**config.mk**
```make
export PLATFORM = ihp-sg13g2
export DESIGN_NAME = csr_timer_flat
export DESIGN_NICKNAME = d
export VERILOG_FILES = /design/src/rtl/csr_timer_if.sv /design/src/rtl/csr_timer.sv /design/src/flat_wrapper.sv
export SDC_FILE = /design/constraint.sdc
export NUM_CORES = 1
export LEC_CHECK = 0
export ABC_CLOCK_PERIOD_IN_PS = 2000
export BUFFER_PORTS_ARGS = -buffer_cell sg13g2_buf_2
export CORE_MARGIN = 20
export CORE_UTILIZATION = 35
export CTS_BUF_LIST = sg13g2_buf_4 sg13g2_buf_8
export DETAILED_ROUTE_END_ITERATION = 16
export PLACE_DENSITY = 0.66
export SLEW_MARGIN = 20
export SYNTH_ARGS = -nofsm -noshare
export SYNTH_HDL_FRONTEND = slang
export SYNTH_SLANG_ARGS = --single-unit
```
**constraint.sdc**
```tcl
create_clock -name clk -period 2 [get_ports clk]
set_clock_uncertainty 0.05 [all_clocks]
set_input_delay 0 -clock clk [delete_from_list [all_inputs] [get_ports clk]]
set_output_delay 0 -clock clk [all_outputs]
set_load 0.01 [all_outputs]
```
**src/rtl/csr_timer_if.sv**
```systemverilog
// rtl/csr_timer_if.sv - software CSR access bus between the core and the timer block
interface csr_timer_if;
  logic        csr_software_query_en;
  logic [13:0] csr_addr;
  logic [31:0] csr_wen;
  logic [31:0] csr_wdata;
  logic [31:0] csr_rdata;
  logic        csr_hit;

  modport master (
    output csr_software_query_en,
    output csr_addr,
    output csr_wen,
    output csr_wdata,
    input  csr_rdata,
    input  csr_hit
  );

  modport slave (
    input  csr_software_query_en,
    input  csr_addr,
    input  csr_wen,
    input  csr_wdata,
    output csr_rdata,
    output csr_hit
  );
endinterface

```
**src/rtl/csr_timer.sv**
```systemverilog
// rtl/csr_timer.sv - TID/TCFG/TVAL/TICLR timer CSRs, timer interrupt and 64-bit stable counter
module csr_timer #(
  parameter int          TIMER_N   = 32,
  parameter logic [31:0] TID_RESET = 32'h0
) (
  input  logic             clk,
  input  logic             rstn,
  csr_timer_if.slave       csr,
  output logic             timer_int,
  output logic [63:0]      stable_cnt
);

  localparam logic [13:0] ADDR_TID   = 14'h40;
  localparam logic [13:0] ADDR_TCFG  = 14'h41;
  localparam logic [13:0] ADDR_TVAL  = 14'h42;
  localparam logic [13:0] ADDR_TICLR = 14'h44;
  localparam int          IW         = TIMER_N - 2;

  logic [31:0]        tid_q;
  logic               tcfg_en_q;
  logic               tcfg_per_q;
  logic [IW-1:0]      tcfg_init_q;
  logic [TIMER_N-1:0] cnt_q;
  logic               int_q;
  logic [63:0]        stable_q;

  logic               sel_tid, sel_tcfg, sel_tval, sel_ticlr;
  logic               wr;
  logic [31:0]        tcfg_rd;
  logic [31:0]        tid_new;
  logic [TIMER_N-1:0] tcfg_new;
  logic [TIMER_N-1:0] reload_val;
  logic [TIMER_N-1:0] cnt_next;
  logic               int_set;
  logic               int_clr;

  assign sel_tid   = (csr.csr_addr == ADDR_TID);
  assign sel_tcfg  = (csr.csr_addr == ADDR_TCFG);
  assign sel_tval  = (csr.csr_addr == ADDR_TVAL);
  assign sel_ticlr = (csr.csr_addr == ADDR_TICLR);
  assign csr.csr_hit = sel_tid | sel_tcfg | sel_tval | sel_ticlr;
  assign wr = csr.csr_software_query_en & csr.csr_hit;

  assign tcfg_rd = 32'({tcfg_init_q, tcfg_per_q, tcfg_en_q});
  assign tid_new = (tid_q & ~csr.csr_wen) | (csr.csr_wdata & csr.csr_wen);
  // Only the implemented TCFG bits are merged; anything above TIMER_N-1 is dropped.
  assign tcfg_new = (tcfg_rd[TIMER_N-1:0] & ~csr.csr_wen[TIMER_N-1:0])
                  | (csr.csr_wdata[TIMER_N-1:0] & csr.csr_wen[TIMER_N-1:0]);
  assign reload_val = {tcfg_init_q, 2'b00};

  always_comb begin
    csr.csr_rdata = 32'h0;
    if (sel_tid)
      csr.csr_rdata = tid_q;
    else if (sel_tcfg)
      csr.csr_rdata = tcfg_rd;
    else if (sel_tval)
      csr.csr_rdata = 32'(cnt_q);
  end

  // A TCFG write reloads the counter and suppresses any expiry in the same cycle.
  always_comb begin
    cnt_next = cnt_q;
    int_set  = 1'b0;
    if (wr && sel_tcfg) begin
      cnt_next = {tcfg_new[TIMER_N-1:2], 2'b00};
    end else if (tcfg_en_q) begin
      if (cnt_q != '0) begin
        cnt_next = cnt_q - TIMER_N'(1);
        int_set  = (cnt_q == TIMER_N'(1));
      end else if (tcfg_per_q) begin
        cnt_next = reload_val;
      end
    end
  end

  assign int_clr = wr & sel_ticlr & csr.csr_wen[0] & csr.csr_wdata[0];

  always_ff @(posedge clk) begin
    if (!rstn) begin
      tid_q       <= TID_RESET;
      tcfg_en_q   <= 1'b0;
      tcfg_per_q  <= 1'b0;
      tcfg_init_q <= '0;
      cnt_q       <= '0;
      int_q       <= 1'b0;
      stable_q    <= 64'h0;
    end else begin
      stable_q <= stable_q + 64'd1;
      if (wr && sel_tid)
        tid_q <= tid_new;
      if (wr && sel_tcfg) begin
        tcfg_en_q   <= tcfg_new[0];
        tcfg_per_q  <= tcfg_new[1];
        tcfg_init_q <= tcfg_new[TIMER_N-1:2];
      end
      cnt_q <= cnt_next;
      // Expiry wins over a simultaneous software clear.
      if (int_set)
        int_q <= 1'b1;
      else if (int_clr)
        int_q <= 1'b0;
    end
  end

  assign timer_int  = int_q;
  assign stable_cnt = stable_q;

endmodule

```
**src/flat_wrapper.sv**
```systemverilog
// flat-port wrapper written by rule: the top's interface ports become plain ports
module csr_timer_flat 
#(
  parameter int          TIMER_N   = 32,
  parameter logic [31:0] TID_RESET = 32'h0
)
  (clk, rstn, timer_int, stable_cnt, csr_csr_software_query_en, csr_csr_addr, csr_csr_wen, csr_csr_wdata, csr_csr_rdata, csr_csr_hit);
  csr_timer_if csr_i ();
  input  logic clk;
  input  logic rstn;
  output logic timer_int;
  output logic [63:0] stable_cnt;
  input wire logic [$bits(csr_i.csr_software_query_en)-1:0] csr_csr_software_query_en;
  input wire logic [$bits(csr_i.csr_addr)-1:0] csr_csr_addr;
  input wire logic [$bits(csr_i.csr_wen)-1:0] csr_csr_wen;
  input wire logic [$bits(csr_i.csr_wdata)-1:0] csr_csr_wdata;
  output wire logic [$bits(csr_i.csr_rdata)-1:0] csr_csr_rdata;
  output wire logic [$bits(csr_i.csr_hit)-1:0] csr_csr_hit;
  assign csr_i.csr_software_query_en = csr_csr_software_query_en;
  assign csr_i.csr_addr = csr_csr_addr;
  assign csr_i.csr_wen = csr_csr_wen;
  assign csr_i.csr_wdata = csr_csr_wdata;
  assign csr_csr_rdata = csr_i.csr_rdata;
  assign csr_csr_hit = csr_i.csr_hit;
  csr_timer #(.TIMER_N(TIMER_N), .TID_RESET(TID_RESET)) u_core (.clk(clk), .rstn(rstn), .csr(csr_i), .timer_int(timer_int), .stable_cnt(stable_cnt));
endmodule
```
==> reports/qor.csv, run 1 <==
metric,value,unit
H-tree Lvls,5,
fmax,0.523,GHz
Yosys reg bits,161,
P_leak,1790,nW
largest net degree at the start of global routing,17,
worst-path fanout max,6,
"Design Area, Final",0.0236,sq mm
number of diodes,0,
fin crit period,1.91,ns
initial antenna violation count,0,
drt pass-1 iters,5,
max-fanout violation count,1,
TritonCTS Buffers,49,
Synth warnings,1,
Initial Utilization,35.5,%
DR WL/cell,26.9,microns
total wire length,45400,microns
GRT overflow,0,
antenna-violating nets left,0,
Post-Syn Area,0.0178,sq mm
DRC violations left,0,
R2R cell count,7,
vias post-DR,9867,
fin cells,1685,
Die Area,0.0706,sq mm
Final setup viols,0,
CTS tree,done,
top-area cell type share of the netlist area,44.2,%
placed inst area,0.0205,sq mm
Worst Max-Slew Pin Slew,0.484,ns
Pwr Density,319,mW/mm^2
gpl congestion,0.558,
port bufs,178,
Worst setup EP type,flip-flop,
Crit Path Category,in2reg,
CTS root buffer,buf_8,
WHS,0.0559,ns
global-route wire length before repair,69400,microns
Syn Inst Count,1168,
Max Buffers Root-to-Sink,3,
Clock Latency Late Sink,0.30,ns
leading area contributor after synthesis,dfrbpq_1,
fin worst setup slack,0.0875,ns
1st-iter DRT viols,563,
count of cell types in the netlist,37,
HP Class,in2reg,
std cell rows,59,
worst vdd ir,0.0116,V
Required @ worst endpoint,2.14,ns
maxcap violations,0,
CP Launch Type,primary input,
vias in the first global route,9989,
core area,0.0502,sq mm
sequential area share after synthesis,44.2,%
GRT Resource Usage Total,8.40,%
TAP cells,0,
post-detail-place hpwl,34500,microns
I/O pins,179,
setup slack at placement,0.214,ns
Area Overhead vs Synth,32.2,%
hold path cells,5,
Via density,5.86,
final hold vios,0,
period utilisation layout,95.6,%
Critical Path AT,2.05,ns
top_reg_cell synth,dfrbpq_1,
failing checks,max-fanout violations,
Max Transition Viols Final,0,
Die Span Y,266,microns
status,"finished, violations left",
Clock transition at path regs,0.03,ns
syn_area_per_cell,15.3,sq um
Slew HR,80.7,%
die width,266,microns
clock sinks,161,
top post-synthesis cells by area,"dfrbpq_1, mux2_1, nor2_1",
share of layout cells above drive strength 1,14.9,%
placed cells,1519,
Layout Nets,1767,
## worst max-delay path, cell delays in order
cell	delay [ns]
buf_2	0.06
or4_1	0.26
or3_1	0.21
nor2_1	0.13
buf_2	0.14
buf_1	0.16
buf_1	0.15
nand3_1	0.10
dlygate4sd3_1	0.40
a21oi_1	0.07
dlygate4sd3_1	0.37
## power by group
group | switching, W | internal [W] | total, W
sequential | 0.00000400 | 0.00437 | 0.00437
clock | 0.00101 | 0.00179 | 0.00281
combinational | 0.000185 | 0.000163 | 0.000349
## area by class of cell
type                            instances  area [sq um]
Inverter                               47           258
Sequential cell                       161          7890
Tie cell                              161          1170
Multi-Input combinational cell        861          8800
Fill cell                            3017         26600
Clock buffer                           49          1160
Clock inverter                          1          5.44
Timing Repair Buffer                  405          4300
## layer usage
| metal | up-vias | GRT usage (%) | wire, microns |
|---|---|---|---|
| Metal4 | 0 | 0.0308 | 1590 |
| Metal2 | 4503 | 20.2 | 22700 |
| Metal1 | 5083 | - | - |
| Metal5 | - | 0 | 0 |
| Metal3 | 281 | 13.9 | 21100 |
## metrics by stage
step	setup TNS, ns	utilization, %	total power [W]
6_report	0	46.9	0.00753
5_1_grt	-0.0133	46.9	0.00775
4_1_cts	0	46.9	0.00756
3_5_place_dp	0	40.9	0.00467
3_3_place_gp	0	40.9	0.00466
2_1_floorplan	0	-	0.00454
## flip-flops by register name, indices dropped and copies added (netlist names)
signal and cells:
u_core.cnt_q 32, u_core.stable_cnt 64, u_core.tcfg_en_q 1, u_core.tcfg_init_q 30
u_core.tcfg_per_q 1, u_core.tid_q 32, u_core.timer_int 1
## repair_timing
item,in CTS,in global routing
endpoints found under the hold margin,87,0
gates resized for setup,0,2
setup endpoints to repair,0,12
setup buffers,0,4
hold buffers,112,0
## worst paths after layout
check / startpoint / endpoint / slack, ns
max: csr_csr_addr[8] / u_core.tcfg_init_q[18] / 0.09
min: csr_csr_addr[2] / u_core.timer_int / 0.06
max reg2reg: u_core.cnt_q[12] / u_core.cnt_q[13] / 0.21
min reg2reg: u_core.tid_q[1] / u_core.tid_q[1] / 0.25
## logic make-up after synthesis
kind of cell,after synthesis,synth area share [%]
mux,55,5.60
compound gates,238,13.6
simple gates,505,25.0
other cells,1,0.0407
buf+inv,145,6.39
xor+xnor,63,5.13
flops,161,44.2
## cells in the final DEF (no fill, tap or decap), drive strengths merged
| master | instances |
|---|---|
| nor4 | 19 |
| nand2 | 119 |
| inv | 48 |
| a22oi | 46 |
| xor2 | 40 |
| o21ai | 64 |
| buf | 342 |
| xnor2 | 23 |
| nor2 | 134 |
| nand3 | 97 |
| and2 | 21 |
| or4 | 5 |
| or3 | 9 |
| tiehi | 161 |
| nor3 | 24 |
| nor2b | 4 |
| mux2 | 55 |
| a21o | 13 |
| and4 | 13 |
| a221oi | 23 |
| a21oi | 92 |
| dlygate4sd3 | 112 |
| nand3b | 1 |
| and3 | 6 |
| or2 | 9 |
| nand4 | 26 |
| dfrbpq | 161 |
| nand2b | 18 |
## Yosys cell counts (4+ instances only)
cell type and instances:
a21o_1 13, and3_1 6, nor3_1 19, xor2_1 40, or2_1 9, a21oi_1 91
o21ai_1 64, nor4_1 13, buf_2 13, or3_1 9, and4_1 13, nor2_1 133
inv_1 46, nor4_2 6, xnor2_1 23, or4_1 5, buf_4 5, nor3_2 5
dfrbpq_1 161, mux2_1 55, buf_1 74, and2_1 21, buf_8 4, nand3_1 97
nand2b_1 18, nand4_1 26, nor2b_1 4, nand2_1 119, a221oi_1 23, a22oi_1 46
No activity file was read; power rests on OpenSTA's default activity.
==> run 2, diff against run 1 <==
Settings changed: CORE_UTILIZATION 35 to 59, PLACE_DENSITY 0.66 to 0.95.
==> reports/qor.csv, run 2 (synthesized netlist as in run 1, its figures left out) <==
metric,value,unit,change
status,"finished, violations left",,unchanged
failing checks,max-fanout violations,,unchanged
worst vdd ir,0.00571,V,was 0.0116 V
Slew HR,84.2,%,was 80.7%
post-detail-place hpwl,32800,microns,"was 34,500 microns"
std cell rows,45,,was 59
Clock transition at path regs,0.03,ns,about the same
period utilisation layout,97.2,%,was 95.6%
Area Overhead vs Synth,33.2,%,was 32.2%
CTS tree,done,,unchanged
vias in the first global route,10500,,"was 9,989"
Metal2 wire length,24200,microns,"was 22,700 microns"
flop2flop setup slack,0.08,ns,was 0.21 ns
most frequent cells in the layout,"buf_2, dfrbpq_1, tiehi",,unchanged
slowest CP cell,dlygate4sd3_1,,unchanged
share of layout cells above drive strength 1,15.3,%,was 14.9%
Clock Latency Late Sink,0.31,ns,was 0.30 ns
worst-path fanout max,8,,was 6
DR WL Metal4,6330,microns,was 1590 microns
Final setup viols,0,,unchanged
clock sinks,161,,unchanged
crit-path cells,"buf_2, or4_1, or3_1, nor2_1, buf_1, buf_2, nand3_1, dlygate4sd3_1, a21oi_1, dlygate4sd3_1",,"was buf_2, or4_1, or3_1, nor2_1, buf_2, buf_1, buf_1, nand3_1, dlygate4sd3_1, a21oi_1, dlygate4sd3_1"
CP Launch Type,primary input,,unchanged
Critical Path AT,2.08,ns,was 2.05 ns
"Core Util, Final",80.6,%,was 46.9%
hold path cells,5,,unchanged
drt pass-1 iters,5,,unchanged
1st-iter DRT viols,1022,,was 563
total wire length,50000,microns,"was 45,400 microns"
port bufs,178,,unchanged
number of diodes,0,,unchanged
CP endpoint,u_core.tcfg_init_q[21],,was u_core.tcfg_init_q[18]
Required @ worst endpoint,2.13,ns,was 2.14 ns
final hold vios,0,,unchanged
die width,214,microns,was 266 microns
Pwr Total,0.00755,W,was 0.00753 W
Max Buffers Root-to-Sink,3,,unchanged
setup slack at placement,0.180,ns,was 0.214 ns
antenna-violating nets left,0,,unchanged
GRT overflow,0,,unchanged
gpl congestion,0.564,,was 0.558
Pwr Density,318,mW/mm^2,was 319 mW/mm^2
fin crit period,1.94,ns,was 1.91 ns
Max Transition Viols Final,0,,unchanged
P_leak,561,nW,was 1790 nW
global-route wire length before repair,75600,microns,"was 69,400 microns"
vias post-DR,11000,,"was 9,867"
max reg flops,64,,unchanged
Crit Path Category,in2reg,,unchanged
Critical R2R Launch,u_core.cnt_q[12],,unchanged
reg2reg end,u_core.cnt_q[23],,was u_core.cnt_q[13]
H-tree Lvls,5,,unchanged
TritonCTS Buffers,49,,unchanged
Worst setup EP type,flip-flop,,unchanged
HP Class,in2reg,,unchanged
DRC violations left,0,,unchanged
CP Launch Point,csr_csr_addr[8],,unchanged
Die Span Y,214,microns,was 266 microns
Critical Path Max Stage Delay,0.41,ns,was 0.40 ns
DR WL/cell,29.6,microns,was 26.9 microns
TAP cells,0,,unchanged
Die Area,0.0457,sq mm,was 0.0706 sq mm
core area,0.0295,sq mm,was 0.0502 sq mm
R2R cell count,7,,unchanged
fmax,0.515,GHz,was 0.523 GHz
fin worst setup slack,0.0566,ns,was 0.0875 ns
Layout Nets,1774,,"was 1,767"
CTS root buffer,buf_8,,unchanged
GRT Resource Usage Total,14.3,%,was 8.40%
"commonest non-fill, non-tap cell in the layout",buf_2,,unchanged
largest net degree at the start of global routing,17,,unchanged
Worst Max-Slew Pin Slew,0.396,ns,was 0.484 ns
max-fanout violation count,1,,unchanged
I/O pins,179,,unchanged
Initial Utilization,60.5,%,was 35.5%
Via density,6.53,,was 5.86
initial antenna violation count,0,,unchanged
maxcap violations,0,,unchanged
DR WL Metal3,19400,microns,"was 21,100 microns"
==> run 2: changes by cell type in the layout (fill, tap and decap cells not counted) <==
cell	previous run	this run
buf_1	105	96
buf_2	188	192
buf_4	0	2
dlygate4sd3_1	112	120
buf_8	49	51
==> run 2: how the worst min path moves through the flow <==
stage | start | to | slack (ns)
floorplan | csr_csr_wdata[0] | u_core.tcfg_en_q | 0.06
global placement | csr_csr_wdata[1] | u_core.tid_q[1] | 0.14
detailed placement | csr_csr_wdata[18] | u_core.tid_q[18] | 0.15
CTS | csr_csr_software_query_en | u_core.timer_int | 0.005
global route | csr_csr_software_query_en | u_core.timer_int | 0.02
finish | csr_csr_software_query_en | u_core.timer_int | 0.04
==> run 2: cell type report <==
cell class / count / area (sq um)
Clock inverter: 1 / 5.44
Sequential cell: 161 / 7890
Multi-Input combinational cell: 861 / 8800
Timing Repair Buffer: 412 / 4470
Fill cell: 1030 / 5730
Clock buffer: 49 / 1160
Tie cell: 161 / 1170
Inverter: 47 / 258
==> run 2: repair_timing <==
| item | 4_1_cts | 5_1_grt |
|---|---|---|
| setup buffers | 0 | 6 |
| hold endpoints to repair | 84 | 0 |
| setup endpoints to repair | 0 | 24 |
| resized for setup | 0 | 3 |
| hold buffers | 120 | 0 |
==> run 2: power by group <==
group | switching [W] | internal, W
Sequential | 0.00000393 | 0.00437
Clock | 0.00103 | 0.00179
Combinational | 0.000194 | 0.000164
==> run 2: layer usage <==
metal   global-route usage, %  part of all wire, %  vias up
Metal3                   19.1                   39      899
Metal5                      0                 0.13        -
Metal1                      -                    -     5100
Metal2                   37.9                   48     5029
Metal4                   2.60                   13       17
==> run 2: critical path, delay by kind of cell <==
family | cells | cell delay [ns]
compound gates | 1 | 0.10
simple gates | 4 | 0.76
buf+inv | 5 | 1.22
==> run 2: stage by stage <==
| step | hold WS, ns | TNS [ns] | instance area [sq um] | cells |
|---|---|---|---|---|
| final | 0.0351 | 0 | 23700 | 1692 |
| after global routing | 0.0230 | -0.00428 | 23700 | 1692 |
| after CTS | 0.00470 | 0 | 23700 | 1686 |
| after detailed placement | 0.148 | 0 | 20600 | 1516 |
| after global placement | 0.139 | 0 | 20600 | 1516 |
| after floorplan | 0.0639 | 0 | 19000 | 1328 |
==> run 3, diff against run 2 <==
Settings changed: CORE_ASPECT_RATIO set to 0.8.
==> reports/qor.csv, run 3 (synthesized netlist as in run 1, its figures left out) <==
metric,value,unit,change
maxcap violations,0,,unchanged
global route hottest layer,Metal2,,unchanged
max reg flops,64,,unchanged
fin crit period,1.97,ns,was 1.94 ns
initial antenna violation count,0,,unchanged
die width,234,microns,was 214 microns
"commonest non-fill, non-tap cell in the layout",buf_2,,unchanged
global-route wire length before repair,75400,microns,"was 75,600 microns"
Worst setup EP type,flip-flop,,unchanged
port bufs,178,,unchanged
1st-iter DRT viols,967,,"was 1,022"
Clock Latency Late Sink,0.31,ns,about the same
Area Overhead vs Synth,32.9,%,was 33.2%
Critical Path AT,2.10,ns,was 2.08 ns
worst-path fanout max,8,,unchanged
P_leak,545,nW,was 561 nW
Worst Max-Slew Pin Slew,0.359,ns,was 0.396 ns
status,"finished, violations left",,unchanged
"Core Util, Final",80.8,%,was 80.6%
fin worst setup slack,0.0325,ns,was 0.0566 ns
CTS root buffer,buf_8,,unchanged
total wire length,49900,microns,"was 50,000 microns"
DR WL/cell,29.5,microns,was 29.6 microns
setup slack at placement,0.177,ns,was 0.180 ns
H-tree Lvls,5,,unchanged
fmax,0.508,GHz,was 0.515 GHz
std cell rows,40,,was 45
CP Launch Type,primary input,,unchanged
Metal3 usage,20.3,%,was 19.1%
Via density,6.50,,was 6.53
post-detail-place hpwl,33800,microns,"was 32,800 microns"
number of diodes,0,,unchanged
failing checks,max-fanout violations,,unchanged
CTS tree,done,,unchanged
TritonCTS Buffers,49,,unchanged
clock sinks,161,,unchanged
most frequent cells in the layout,"buf_2, dfrbpq_1, tiehi",,unchanged
core area,0.0293,sq mm,was 0.0295 sq mm
final hold vios,0,,unchanged
Pwr Density,318,mW/mm^2,about the same
Clock transition at path regs,0.03,ns,about the same
HP Class,in2reg,,unchanged
WHS,0.0680,ns,was 0.0351 ns
Max Transition Viols Final,0,,unchanged
Slew HR,85.7,%,was 84.2%
period utilisation layout,98.4,%,was 97.2%
Max Buffers Root-to-Sink,3,,unchanged
grt Metal4 use,1.56,%,was 2.60%
DRC violations left,0,,unchanged
gpl congestion,0.567,,was 0.564
Final TNS setup,0,ns,unchanged
Crit Path Category,in2reg,,unchanged
fin cells,1692,,unchanged
vias post-DR,11000,,about the same
Layout Nets,1774,,unchanged
Metal2 usage,36.2,%,was 37.9%
Required @ worst endpoint,2.13,ns,about the same
TAP cells,0,,unchanged
Final setup viols,0,,unchanged
GRT overflow,0,,unchanged
antenna-violating nets left,0,,unchanged
drt pass-1 iters,5,,unchanged
I/O pins,179,,unchanged
vias in the first global route,10400,,"was 10,500"
share of layout cells above drive strength 1,15.0,%,was 15.3%
GRT Resource Usage Total,14.1,%,was 14.3%
placed cells,1518,,"was 1,516"
Die Area,0.0458,sq mm,was 0.0457 sq mm
largest net degree at the start of global routing,17,,unchanged
Die Span Y,195,microns,was 214 microns
max-fanout violation count,1,,unchanged
worst vdd ir,0.00886,V,was 0.00571 V
Initial Utilization,60.8,%,was 60.5%
run 3: stage by stage:
| step | area, sq um | total power (W) |
|---|---|---|
| finish | 23700 | 0.00754 |
| global route | 23700 | 0.00769 |
| detailed placement | 20500 | 0.00466 |
| CTS | 23600 | 0.00749 |
| floorplan | 19000 | 0.00454 |
| global placement | 20500 | 0.00465 |
run 3: layout make-up:
class | count | area, sq um
inverter | 47 | 258
sequential | 161 | 7890
fill | 1054 | 5630
clock buffer | 49 | 1160
multi-input combinational | 861 | 8810
tie | 161 | 1170
clock inverter | 1 | 5.44
timing repair buffer | 412 | 4410
run 3: worst paths after layout:
path / start / cells after the start / endpoint / slack (ns)
max: csr_csr_addr[9] / 11 / u_core.tcfg_init_q[0] / 0.03
min: csr_csr_addr[2] / 5 / u_core.timer_int / 0.07
max reg2reg: u_core.stable_cnt[14] / 7 / u_core.stable_cnt[62] / 0.13
min reg2reg: u_core.tid_q[21] / 2 / u_core.tid_q[21] / 0.26
run 3: repair_timing:
action | CTS | global route
gates resized for setup | 0 | 5
setup buffers | 0 | 6
hold buffers | 118 | 0
setup endpoints to repair | 0 | 20
hold endpoints to repair | 86 | 0
run 3: metal layers:
| metal | wire length (microns) | share of wire (%) |
|---|---|---|
| Metal3 | 20300 | 41 |
| Metal5 | 116 | 0.23 |
| Metal4 | 5470 | 11 |
| Metal2 | 24000 | 48 |
run 3: where the power goes:
group	switching, W	internal (W)
logic	0.000197	0.000163
clock network	0.00102	0.00179
registers	0.00000421	0.00437
run 3: critical path, cell delays in order:
cell and delay [ns]:
buf_2 0.06, nor4_2 0.23, nand3_1 0.19, buf_1 0.16
nor2_1 0.14, buf_4 0.17, buf_1 0.16, nand3_1 0.10
dlygate4sd3_1 0.40, a21oi_1 0.08, dlygate4sd3_1 0.38
